### src/rtl/axi_adder_master_pkg.sv
// Shared definitions for the AXI adder master: adder register offsets,
// AXI response codes and the sequencing FSM state encoding.
package axi_adder_master_pkg;

  // Register offsets inside the adder peripheral, relative to its base address.
  localparam int unsigned RegAOff   = 32'h0;
  localparam int unsigned RegBOff   = 32'h4;
  localparam int unsigned RegSumOff = 32'h8;

  typedef enum logic [1:0] {
    RespOkay   = 2'b00,
    RespExOkay = 2'b01,
    RespSlvErr = 2'b10,
    RespDecErr = 2'b11
  } axi_resp_e;

  typedef enum logic [2:0] {
    StIdle  = 3'd0,
    StWrA   = 3'd1,
    StWrB   = 3'd2,
    StRdSum = 3'd3,
    StResp  = 3'd4
  } state_e;

  // EXOKAY is not expected from a plain AXI4-Lite slave, so it counts as an error.
  function automatic logic resp_is_okay(input logic [1:0] resp);
    return resp == RespOkay;
  endfunction

endpackage

### src/rtl/axi_adder_master_wr_xact.sv
// Single AXI4-Lite write transaction engine (AW + W + B).
// Ports:
//   clk_i, rst_i        clock, asynchronous active-high reset
//   start_i             launch a write; addr_i/data_i are captured on this cycle
//   done_o, resp_o      one-cycle pulse on B handshake, with BRESP
//   aw*/w*/b*           AXI4-Lite write channels
// start_i may be raised in the same cycle as done_o so transfers run back to back.
module axi_adder_master_wr_xact #(
  parameter int unsigned AddrWidth = 4,
  parameter int unsigned DataWidth = 32
) (
  input  logic                 clk_i,
  input  logic                 rst_i,
  input  logic                 start_i,
  input  logic [AddrWidth-1:0] addr_i,
  input  logic [DataWidth-1:0] data_i,
  output logic                 done_o,
  output logic [1:0]           resp_o,
  output logic [AddrWidth-1:0] awaddr_o,
  output logic                 awvalid_o,
  input  logic                 awready_i,
  output logic [DataWidth-1:0] wdata_o,
  output logic                 wvalid_o,
  input  logic                 wready_i,
  input  logic [1:0]           bresp_i,
  input  logic                 bvalid_i,
  output logic                 bready_o
);

  logic                 awvalid_q, awvalid_d;
  logic                 wvalid_q, wvalid_d;
  logic                 bready_q, bready_d;
  logic                 busy_q, busy_d;
  logic [AddrWidth-1:0] awaddr_q, awaddr_d;
  logic [DataWidth-1:0] wdata_q, wdata_d;

  assign done_o    = bready_q & bvalid_i;
  assign resp_o    = bresp_i;
  assign awaddr_o  = awaddr_q;
  assign awvalid_o = awvalid_q;
  assign wdata_o   = wdata_q;
  assign wvalid_o  = wvalid_q;
  assign bready_o  = bready_q;

  always_comb begin
    awvalid_d = awvalid_q;
    wvalid_d  = wvalid_q;
    bready_d  = bready_q;
    busy_d    = busy_q;
    awaddr_d  = awaddr_q;
    wdata_d   = wdata_q;

    // AW and W retire independently, in either order.
    if (awvalid_q && awready_i) awvalid_d = 1'b0;
    if (wvalid_q && wready_i)   wvalid_d  = 1'b0;

    if (done_o) begin
      bready_d = 1'b0;
      busy_d   = 1'b0;
    end else if (busy_q) begin
      // BREADY only once both address and data have been accepted.
      bready_d = ~awvalid_d & ~wvalid_d;
    end

    if (start_i) begin
      busy_d    = 1'b1;
      awvalid_d = 1'b1;
      wvalid_d  = 1'b1;
      bready_d  = 1'b0;
      awaddr_d  = addr_i;
      wdata_d   = data_i;
    end
  end

  always_ff @(posedge clk_i or posedge rst_i) begin
    if (rst_i) begin
      awvalid_q <= 1'b0;
      wvalid_q  <= 1'b0;
      bready_q  <= 1'b0;
      busy_q    <= 1'b0;
      awaddr_q  <= '0;
      wdata_q   <= '0;
    end else begin
      awvalid_q <= awvalid_d;
      wvalid_q  <= wvalid_d;
      bready_q  <= bready_d;
      busy_q    <= busy_d;
      awaddr_q  <= awaddr_d;
      wdata_q   <= wdata_d;
    end
  end

endmodule

### src/rtl/axi_adder_master.sv
// AXI4-Lite master for the adder peripheral. A command (cmd_a, cmd_b) is written
// to registers A and B, the SUM register is read back, and the result is returned
// on the response port together with the first non-OKAY response code, if any.
// Ports:
//   m00_axi_aclk, m00_axi_areset   clock, asynchronous active-high reset
//   cmd_valid/cmd_ready, cmd_a/b   command handshake and operands
//   rsp_valid/rsp_ready            response handshake
//   rsp_sum, rsp_err, rsp_code     read-back sum (0 on error), error flag, first bad resp
//   m00_axi_*                      AXI4-Lite master port to the adder's S_AXI
module axi_adder_master
  import axi_adder_master_pkg::*;
#(
  parameter int unsigned C_M_AXI_ADDR_WIDTH = 4,
  parameter int unsigned C_M_AXI_DATA_WIDTH = 32,
  parameter int unsigned C_BASE_ADDR        = 0
) (
  input  logic                            m00_axi_aclk,
  input  logic                            m00_axi_areset,
  input  logic                            cmd_valid,
  output logic                            cmd_ready,
  input  logic [C_M_AXI_DATA_WIDTH-1:0]   cmd_a,
  input  logic [C_M_AXI_DATA_WIDTH-1:0]   cmd_b,
  output logic                            rsp_valid,
  input  logic                            rsp_ready,
  output logic [C_M_AXI_DATA_WIDTH-1:0]   rsp_sum,
  output logic                            rsp_err,
  output logic [1:0]                      rsp_code,
  output logic [C_M_AXI_ADDR_WIDTH-1:0]   m00_axi_awaddr,
  output logic [2:0]                      m00_axi_awprot,
  output logic                            m00_axi_awvalid,
  input  logic                            m00_axi_awready,
  output logic [C_M_AXI_DATA_WIDTH-1:0]   m00_axi_wdata,
  output logic [C_M_AXI_DATA_WIDTH/8-1:0] m00_axi_wstrb,
  output logic                            m00_axi_wvalid,
  input  logic                            m00_axi_wready,
  input  logic [1:0]                      m00_axi_bresp,
  input  logic                            m00_axi_bvalid,
  output logic                            m00_axi_bready,
  output logic [C_M_AXI_ADDR_WIDTH-1:0]   m00_axi_araddr,
  output logic [2:0]                      m00_axi_arprot,
  output logic                            m00_axi_arvalid,
  input  logic                            m00_axi_arready,
  input  logic [C_M_AXI_DATA_WIDTH-1:0]   m00_axi_rdata,
  input  logic [1:0]                      m00_axi_rresp,
  input  logic                            m00_axi_rvalid,
  output logic                            m00_axi_rready
);

  localparam logic [C_M_AXI_ADDR_WIDTH-1:0] AddrA   =
    C_M_AXI_ADDR_WIDTH'(C_BASE_ADDR + RegAOff);
  localparam logic [C_M_AXI_ADDR_WIDTH-1:0] AddrB   =
    C_M_AXI_ADDR_WIDTH'(C_BASE_ADDR + RegBOff);
  localparam logic [C_M_AXI_ADDR_WIDTH-1:0] AddrSum =
    C_M_AXI_ADDR_WIDTH'(C_BASE_ADDR + RegSumOff);

  state_e                          state_q, state_d;
  logic [C_M_AXI_DATA_WIDTH-1:0]   b_q, b_d;
  logic [C_M_AXI_DATA_WIDTH-1:0]   sum_q, sum_d;
  logic                            err_q, err_d;
  logic [1:0]                      code_q, code_d;
  logic                            arvalid_q, arvalid_d;
  logic                            rready_q, rready_d;
  logic [C_M_AXI_ADDR_WIDTH-1:0]   araddr_q, araddr_d;

  logic                            wr_start;
  logic [C_M_AXI_ADDR_WIDTH-1:0]   wr_addr;
  logic [C_M_AXI_DATA_WIDTH-1:0]   wr_data;
  logic                            wr_done;
  logic [1:0]                      wr_resp;

  axi_adder_master_wr_xact #(
    .AddrWidth (C_M_AXI_ADDR_WIDTH),
    .DataWidth (C_M_AXI_DATA_WIDTH)
  ) u_wr_xact (
    .clk_i     (m00_axi_aclk),
    .rst_i     (m00_axi_areset),
    .start_i   (wr_start),
    .addr_i    (wr_addr),
    .data_i    (wr_data),
    .done_o    (wr_done),
    .resp_o    (wr_resp),
    .awaddr_o  (m00_axi_awaddr),
    .awvalid_o (m00_axi_awvalid),
    .awready_i (m00_axi_awready),
    .wdata_o   (m00_axi_wdata),
    .wvalid_o  (m00_axi_wvalid),
    .wready_i  (m00_axi_wready),
    .bresp_i   (m00_axi_bresp),
    .bvalid_i  (m00_axi_bvalid),
    .bready_o  (m00_axi_bready)
  );

  assign m00_axi_awprot  = 3'b000;
  assign m00_axi_arprot  = 3'b000;
  assign m00_axi_wstrb   = '1;
  assign m00_axi_araddr  = araddr_q;
  assign m00_axi_arvalid = arvalid_q;
  assign m00_axi_rready  = rready_q;

  assign cmd_ready = (state_q == StIdle);
  assign rsp_valid = (state_q == StResp);
  assign rsp_sum   = sum_q;
  assign rsp_err   = err_q;
  assign rsp_code  = code_q;

  always_comb begin
    state_d   = state_q;
    b_d       = b_q;
    sum_d     = sum_q;
    err_d     = err_q;
    code_d    = code_q;
    arvalid_d = arvalid_q;
    rready_d  = rready_q;
    araddr_d  = araddr_q;
    wr_start  = 1'b0;
    wr_addr   = '0;
    wr_data   = '0;

    unique case (state_q)
      StIdle: begin
        if (cmd_valid) begin
          // Launch the A write on the accept edge so AWVALID/WVALID rise on entry.
          wr_start = 1'b1;
          wr_addr  = AddrA;
          wr_data  = cmd_a;
          b_d      = cmd_b;
          sum_d    = '0;
          err_d    = 1'b0;
          code_d   = RespOkay;
          state_d  = StWrA;
        end
      end
      StWrA: begin
        if (wr_done) begin
          if (resp_is_okay(wr_resp)) begin
            wr_start = 1'b1;
            wr_addr  = AddrB;
            wr_data  = b_q;
            state_d  = StWrB;
          end else begin
            err_d   = 1'b1;
            code_d  = wr_resp;
            state_d = StResp;
          end
        end
      end
      StWrB: begin
        if (wr_done) begin
          if (resp_is_okay(wr_resp)) begin
            arvalid_d = 1'b1;
            araddr_d  = AddrSum;
            state_d   = StRdSum;
          end else begin
            err_d   = 1'b1;
            code_d  = wr_resp;
            state_d = StResp;
          end
        end
      end
      StRdSum: begin
        if (arvalid_q && m00_axi_arready) begin
          arvalid_d = 1'b0;
          rready_d  = 1'b1;
        end
        if (rready_q && m00_axi_rvalid) begin
          rready_d = 1'b0;
          state_d  = StResp;
          if (resp_is_okay(m00_axi_rresp)) begin
            sum_d = m00_axi_rdata;
          end else begin
            sum_d  = '0;
            err_d  = 1'b1;
            code_d = m00_axi_rresp;
          end
        end
      end
      StResp: begin
        if (rsp_ready) state_d = StIdle;
      end
      default: state_d = StIdle;
    endcase
  end

  always_ff @(posedge m00_axi_aclk or posedge m00_axi_areset) begin
    if (m00_axi_areset) begin
      state_q   <= StIdle;
      b_q       <= '0;
      sum_q     <= '0;
      err_q     <= 1'b0;
      code_q    <= 2'b00;
      arvalid_q <= 1'b0;
      rready_q  <= 1'b0;
      araddr_q  <= '0;
    end else begin
      state_q   <= state_d;
      b_q       <= b_d;
      sum_q     <= sum_d;
      err_q     <= err_d;
      code_q    <= code_d;
      arvalid_q <= arvalid_d;
      rready_q  <= rready_d;
      araddr_q  <= araddr_d;
    end
  end

endmodule
### config.mk
export PLATFORM = ihp-sg13g2
export DESIGN_NAME = axi_adder_master
export DESIGN_NICKNAME = d
export VERILOG_FILES = /design/src/rtl/axi_adder_master_pkg.sv /design/src/rtl/axi_adder_master_wr_xact.sv /design/src/rtl/axi_adder_master.sv
export SDC_FILE = /design/constraint.sdc
export NUM_CORES = 1
export LEC_CHECK = 0
export BUFFER_PORTS_ARGS = -buffer_cell sg13g2_buf_2
export CAP_MARGIN = 20
export CORE_ASPECT_RATIO = 2
export CORE_MARGIN = 20
export CORE_UTILIZATION = 54
export DETAILED_ROUTE_END_ITERATION = 16
export HOLD_SLACK_MARGIN = 0.06
export PLACE_DENSITY = 0.88
export REMOVE_ABC_BUFFERS = 1
export SLEW_MARGIN = 10
export SYNTH_ARGS = -nofsm -noshare
export SYNTH_HDL_FRONTEND = slang
export SYNTH_SLANG_ARGS = --single-unit
export TNS_END_PERCENT = 30
### constraint.sdc
create_clock -name m00_axi_aclk -period 7.42 [get_ports m00_axi_aclk]
set_clock_uncertainty 0.2 [all_clocks]
set_input_delay 1.113 -clock m00_axi_aclk [delete_from_list [all_inputs] [get_ports m00_axi_aclk]]
set_output_delay 1.113 -clock m00_axi_aclk [all_outputs]
set_load 0.02 [all_outputs]
== Word level (Yosys, flattened, before mapping) ==
Cells that the tools add are included.
W data, S select, Z words.
Cells by class
  eq/ne operators: 14
  muxes and demuxes: 50
  bitwise gates (word level): 4
  reductions and logical operators: 21
Operators by type and width (count)
  $mux W32: 6
  $pmux W32 S2: 2
  $mux W3: 10
  $mux W1: 22
  $pmux W3 S5: 1
  $ne A2 B2 Y1 const B: 6
  $mux W2: 5
  $ne A2 B1 Y1 const B: 4
  $reduce_bool A2 Y1: 4
  $eq A3 B2 Y1 const B: 2
  $pmux W2 S3: 1
  $reduce_and A3 Y1: 2
  $reduce_and A6 Y1: 1
  $reduce_bool A3 Y1: 2
  $reduce_and A5 Y1: 1
  $logic_and A1 B1 Y1: 4
  $logic_not A2 Y1: 2
  $pmux W1 S2: 2
  $reduce_and A2 Y1: 2
  $reduce_and A4 Y1: 1
  $eq A3 B1 Y1 const B: 1
  $eq A3 B3 Y1 const B: 1
  $logic_not A3 Y1: 1
  $pmux W1 S3: 1
  other kinds (3): 5
Storage, ports and cells
  register bits: 113
  bits of input ports: 109
  output and inout port bits: 92
  logic and storage cells: 103

== Depth between registers and ports, before layout ==
  depth in word-level cells: 7
  mapped depth: 8
  mapped depth without buffers: 5

== By module ==
From an unflattened synthesis, not the netlist that was laid out.
Unflattened totals
  cells, all modules: 462
  area total of the unflattened synthesis: 9772.7 µm²
By module, submodules not included
  axi_adder_master: instances 1, cells an instance 367, area an instance 6818.9 µm², seq. area each 3576.2 µm²
  axi_adder_master_wr_xact: instances 1, cells an instance 95, area an instance 2953.8 µm², seq. area each 1959.6 µm²

== Worst setup path after synthesis ==
OpenSTA, ideal clock, no wires.
  kind: input to register
  from: in m00_axi_bresp[0]
  to: reg u_wr_xact.wdata_q[10] (netlist: u_wr_xact.wdata_o[10])
  library setup time: 0.122 ns
  arrival time: 1.797 ns
  data required time: 7.098 ns
  slack: 5.301 ns
  stages on the path: 6
  buffers on the path: 1
  cells stage by stage: or4_1 > nor3_2 > nor2_2 > buf_1 > nand2_1 > nand2_1
Between the ends
  cells in the longest elaborated chain, start to end: 4
  elaborated cells between the ends (all ways): 7
  classes of those cells: 6 x mux; 1 x reduce/logical
Ends and longest elaborated chain
  start, declared: RTL line axi_adder_master.sv:36  | input logic [1:0] m00_axi_bresp,
  $logic_not A2 Y1 *: RTL line axi_adder_master_pkg.sv:27  | return resp == RespOkay;
  $mux W32 or $mux W1 (tied branches): RTL line axi_adder_master.sv:135  | if (resp_is_okay(wr_resp)) begin
  $mux W32 or $mux W1 (tied branches): RTL line axi_adder_master.sv:134  | if (wr_done) begin
  $pmux W32 S2 or $pmux W1 S2 (tied branches): RTL line axi_adder_master.sv:119  | unique case (state_q)
  end signal, assigned: RTL line axi_adder_master_wr_xact.sv:89  | wdata_q <= wdata_d;
  end, declared: RTL line axi_adder_master_wr_xact.sv:35  | logic [DataWidth-1:0] wdata_q, wdata_d;
Every way passes the cells marked *; elsewhere a longest branch is shown, timed or not.
A chain may end at the register's enable or synchronous reset.

== Final worst setup path ==
  from: in m00_axi_rvalid
  to: reg sum_q[30] (netlist: rsp_sum[30])
Between the ends
  cells in the longest elaborated chain, start to end: 3
Ends and longest elaborated chain
  start, declared: RTL line axi_adder_master.sv:45  | input logic m00_axi_rvalid,
  $logic_and A1 B1 Y1: RTL line axi_adder_master.sv:165  | if (rready_q && m00_axi_rvalid) begin
  $ne A2 B2 Y1 (no source line)
  $reduce_and A3 Y1 (no source line)
  end signal, assigned: RTL line axi_adder_master.sv:197  | sum_q <= sum_d;
  end, declared: RTL line axi_adder_master.sv:58  | logic [C_M_AXI_DATA_WIDTH-1:0] sum_q, sum_d;
Every way passes these cells.

==> flow_summary_export.csv <==
group,metric,value,unit
worst_setup_path,path_cells,"buf_2 > and2_1 > a22oi_1 > nor2_1 > buf_1 > buf_1 > buf_1 > buf_1 > nand3_1 > o21ai_1",
pwr,switchingPower,0.501,mW
worst_setup_path,cp.required,7380,ps
logic_synthesis,ys.flop_type,"dfrbpq_1",
placement,dpl-instance-area,0.0104,mm2
floorplan,die_area,0.0283,mm2
global_route,grt_pass1_wl,30.4,mm
routing,drt-initial-drc-count,247,
worst_setup_path,crit_path_start,"m00_axi_rvalid",
pwr,power.share.clock,22.8,%
logic_synthesis,syn-cell-area,0.00863,mm2
clock_network,cts_resized,0,
worst_setup_path,timing.rr.start,"state_q[1]$_DFFE_PP0P_",
clock_network,cts_tree,"built",
layout,n_antenna_cell,0,
clock_network,cts_max_path_buffers,2,
floorplan,die_height,219,um
sta,rsz0062_at_grt,"no",
min_path,hp-class,"reg -> reg",
pwr,internal-power,1.62,mW
pwr,totalPowerFinal,2.12,mW
pwr,p_per_area,190,mW/mm2
routing,dr_total_vias,4093,
worst_setup_path,critPathKind,"in -> reg",
placement,dp_slack,4610,ps
pwr,comb_power_share,22.5,%
worst_setup_path,cp_slowest_cell,"buf_1",
floorplan,start_util,55.9,%
logic_synthesis,synth.area.top_cells,"dfrbpq_1 (62%), mux2_1 (7.2%), nand2_1 (6.2%)",
logic_synthesis,synth_top_area_share,62.5,%
sta,period_share,34.6,%
logic_synthesis,ys_top_cells_by_count,"dfrbpq_1 (110), nand2_1 (74), inv_1 (40)",
routing,wl_metal4,731,um
layout,final_layout_size_suffix_gt1_share,29.9,%
placement,dp_hpwl,16.7,mm
flow_run,cap_violations,0,
logic_synthesis,yosys.cell_types.count,28,
worst_setup_path,arrival,2520,ps
worst_setup_path,cp-start-kind,"input pin",
clock_network,clkTransAtPathRegs,30,ps
routing,route.detailed.drc,0,
pwr,p_leak,359,nW
global_route,grt_usage,9.84,%
logic_synthesis,synth_largest_area_cell,"dfrbpq_1",
logic_synthesis,yosysWarningCount,1,
routing,finalWirelength,20.4,mm
worst_setup_path,cp-end-kind,"flip-flop",
floorplan,coreArea,0.0154,mm2
layout,final_cell_area,0.0112,mm2
pwr,pwr-share-seq,54.7,%
sta,max_freq,390,MHz
logic_synthesis,synthCells,454,
sta,setup_tns,0,ps
worst_setup_path,critPathMaxStageDelay,210,ps
routing,wl_metal2,10.9,mm
worst_setup_path,crit_end,"rsp_sum[30]$_DFFE_PP0P_",
layout,layout.cells.non_filler,679,
sta,finalCriticalPeriod,2560,ps
routing,vias_per_cell,6.03,
worst_setup_path,timing.rr.end,"rsp_sum[30]$_DFFE_PP0P_",
logic_synthesis,synth.most_common_cell,"dfrbpq_1",
floorplan,die_w,129,um
clock_network,clockRootBuffer,"buf_8",
routing,top_layer,"Metal4",
floorplan,placementRows,46,
layout,syn_to_final_growth,29.4,%
logic_synthesis,ys_seq_elements,110,
worst_setup_path,crit_fanout,8,
placement,globalplace.congestion,0.608,
global_route,grt-ovfl-total,0,
floorplan,taps,0,
sta,tightest_slew,264,ps
clock_network,clk-insertion-delay-late,290,ps
floorplan,io_pins,201,
pwr,irDropWorstVdd,2370,uV
sta,slew_headroom,89.5,%
routing,dr_wl_metal3,8.79,mm
routing,wl_per_cell,30.1,um
pwr,switching_share,23.6,%
sta,setup_violations,0,
clock_network,clock-sinks,110,
global_route,grt_pass1_vias,4152,
layout,fin_nets,788,
placement,placed_cells,660,
routing,drt-pass1-iter-count,4,
clock_network,htreeDepth,4,
layout,fin_util,72.3,%
placement,io_buffers,184,
worst_setup_path,cp_common_cell,"buf_1",
outcome,violations,"fanout limit",
outcome,run_status,"finished, violations left",
routing,ant_nets,0,
sta,whs,87.0,ps
worst_setup_path,ff2ff_setup_slack,5430,ps
clock_network,numCtsBuffers,17,
sta,drv_fanout,1,
sta,hold_viol_final,0,
logic_synthesis,syn_area_per_cell,19.0,um2
logic_synthesis,yosysSeqAreaShare,62.5,%
clock_network,postCtsHoldBufs,0,
global_route,grt_max_degree,17,
sta,drv_slew,0,
clock_network,cts_setup_buffers,0,
sta,setup_slack,4860,ps
worst_setup_path,r2r_cells,9,
global_route,antenna_found_initial,0,
## layer usage
metal,global-route usage [%],vias to the layer above
Metal5,0,-
Metal4,0.208,0
Metal3,14.5,116
Metal2,25.7,1938
Metal1,-,2039
## worst max-delay path, delay by kind of cell
family                 cells  cell delay, ps
buffers and inverters      5             860
and+or+nand+nor            3             420
AOI/OAI and AO/OA          2             140
## placed cells by master, fill, tap and decap left out, drive strengths merged
master / n
xnor2: 1
dfrbpq: 110
buf: 253
nand2b: 2
a21oi: 5
nor2: 10
tiehi: 4
mux2: 34
o21ai: 39
and2: 4
nand3: 35
tielo: 12
nor2b: 2
a22oi: 38
a21o: 3
nor3: 5
or4: 1
and3: 1
inv: 42
a221oi: 1
nand2: 74
or2: 2
mux4: 1
## cells by family (layout without fill, tap and decap cells)
group                     Yosys count  count (layout)  share of synthesized area [%]
and+or+nand+nor                   136             136                           12.8
xor gates and xnor gates            1               1                          0.168
muxes                              35              35                           7.59
other                               2              16                          0.168
buffers and inverters              84             295                           6.80
DFF                               110             110                           62.5
AOI/OAI and AO/OA                  86              86                           10.0
## registers in the layout, summed over array words and instances (netlist names)
signal               cells
b_q                     32
rsp_sum                 32
u_wr_xact.wdata_o       32
state_q                  3
rsp_code                 2
m00_axi_araddr           1
m00_axi_arvalid          1
m00_axi_rready           1
rsp_err                  1
u_wr_xact.awaddr_o       1
u_wr_xact.awvalid_o      1
u_wr_xact.bready_o       1
u_wr_xact.busy_q         1
u_wr_xact.wvalid_o       1
## how the worst min path moves through the flow
stage,from,to,slack [ps],cells after the start
final,m00_axi_araddr[3]$_DFFE_PP0P_,m00_axi_araddr[3]$_DFFE_PP0P_,90,2
after global routing,u_wr_xact.wdata_o[6]$_DFFE_PP0P_,u_wr_xact.wdata_o[6]$_DFFE_PP0P_,100,2
after CTS,u_wr_xact.wdata_o[23]$_DFFE_PP0P_,u_wr_xact.wdata_o[23]$_DFFE_PP0P_,90,2
after detailed placement,u_wr_xact.wdata_o[23]$_DFFE_PP0P_,u_wr_xact.wdata_o[23]$_DFFE_PP0P_,80,2
after global placement,m00_axi_araddr[3]$_DFFE_PP0P_,m00_axi_araddr[3]$_DFFE_PP0P_,70,2
after floorplan,u_wr_xact.busy_q$_DFFE_PP0P_,u_wr_xact.bready_o$_DFFE_PP0P_,70,1
## power groups by stage
stage | combinational [mW] | sequential (mW) | clock (mW)
2_1_floorplan | 0.237 | 1.21 | 0
3_3_place_gp | 0.457 | 1.16 | 0
3_5_place_dp | 0.477 | 1.16 | 0
4_1_cts | 0.478 | 1.16 | 0.488
5_1_grt | 0.519 | 1.17 | 0.508
6_report | 0.476 | 1.16 | 0.482
## layout make-up
| cell class | instances | area (um2) |
|---|---|---|
| multi-input cells | 258 | 2640 |
| repair buffers | 236 | 2050 |
| clock inverters | 2 | 10.9 |
| fillers | 646 | 4270 |
| tie cells | 16 | 116 |
| inverters | 40 | 218 |
| flip-flops and latches | 110 | 5390 |
| clock buffers | 17 | 749 |
No activity file was read; power rests on OpenSTA's default activity.
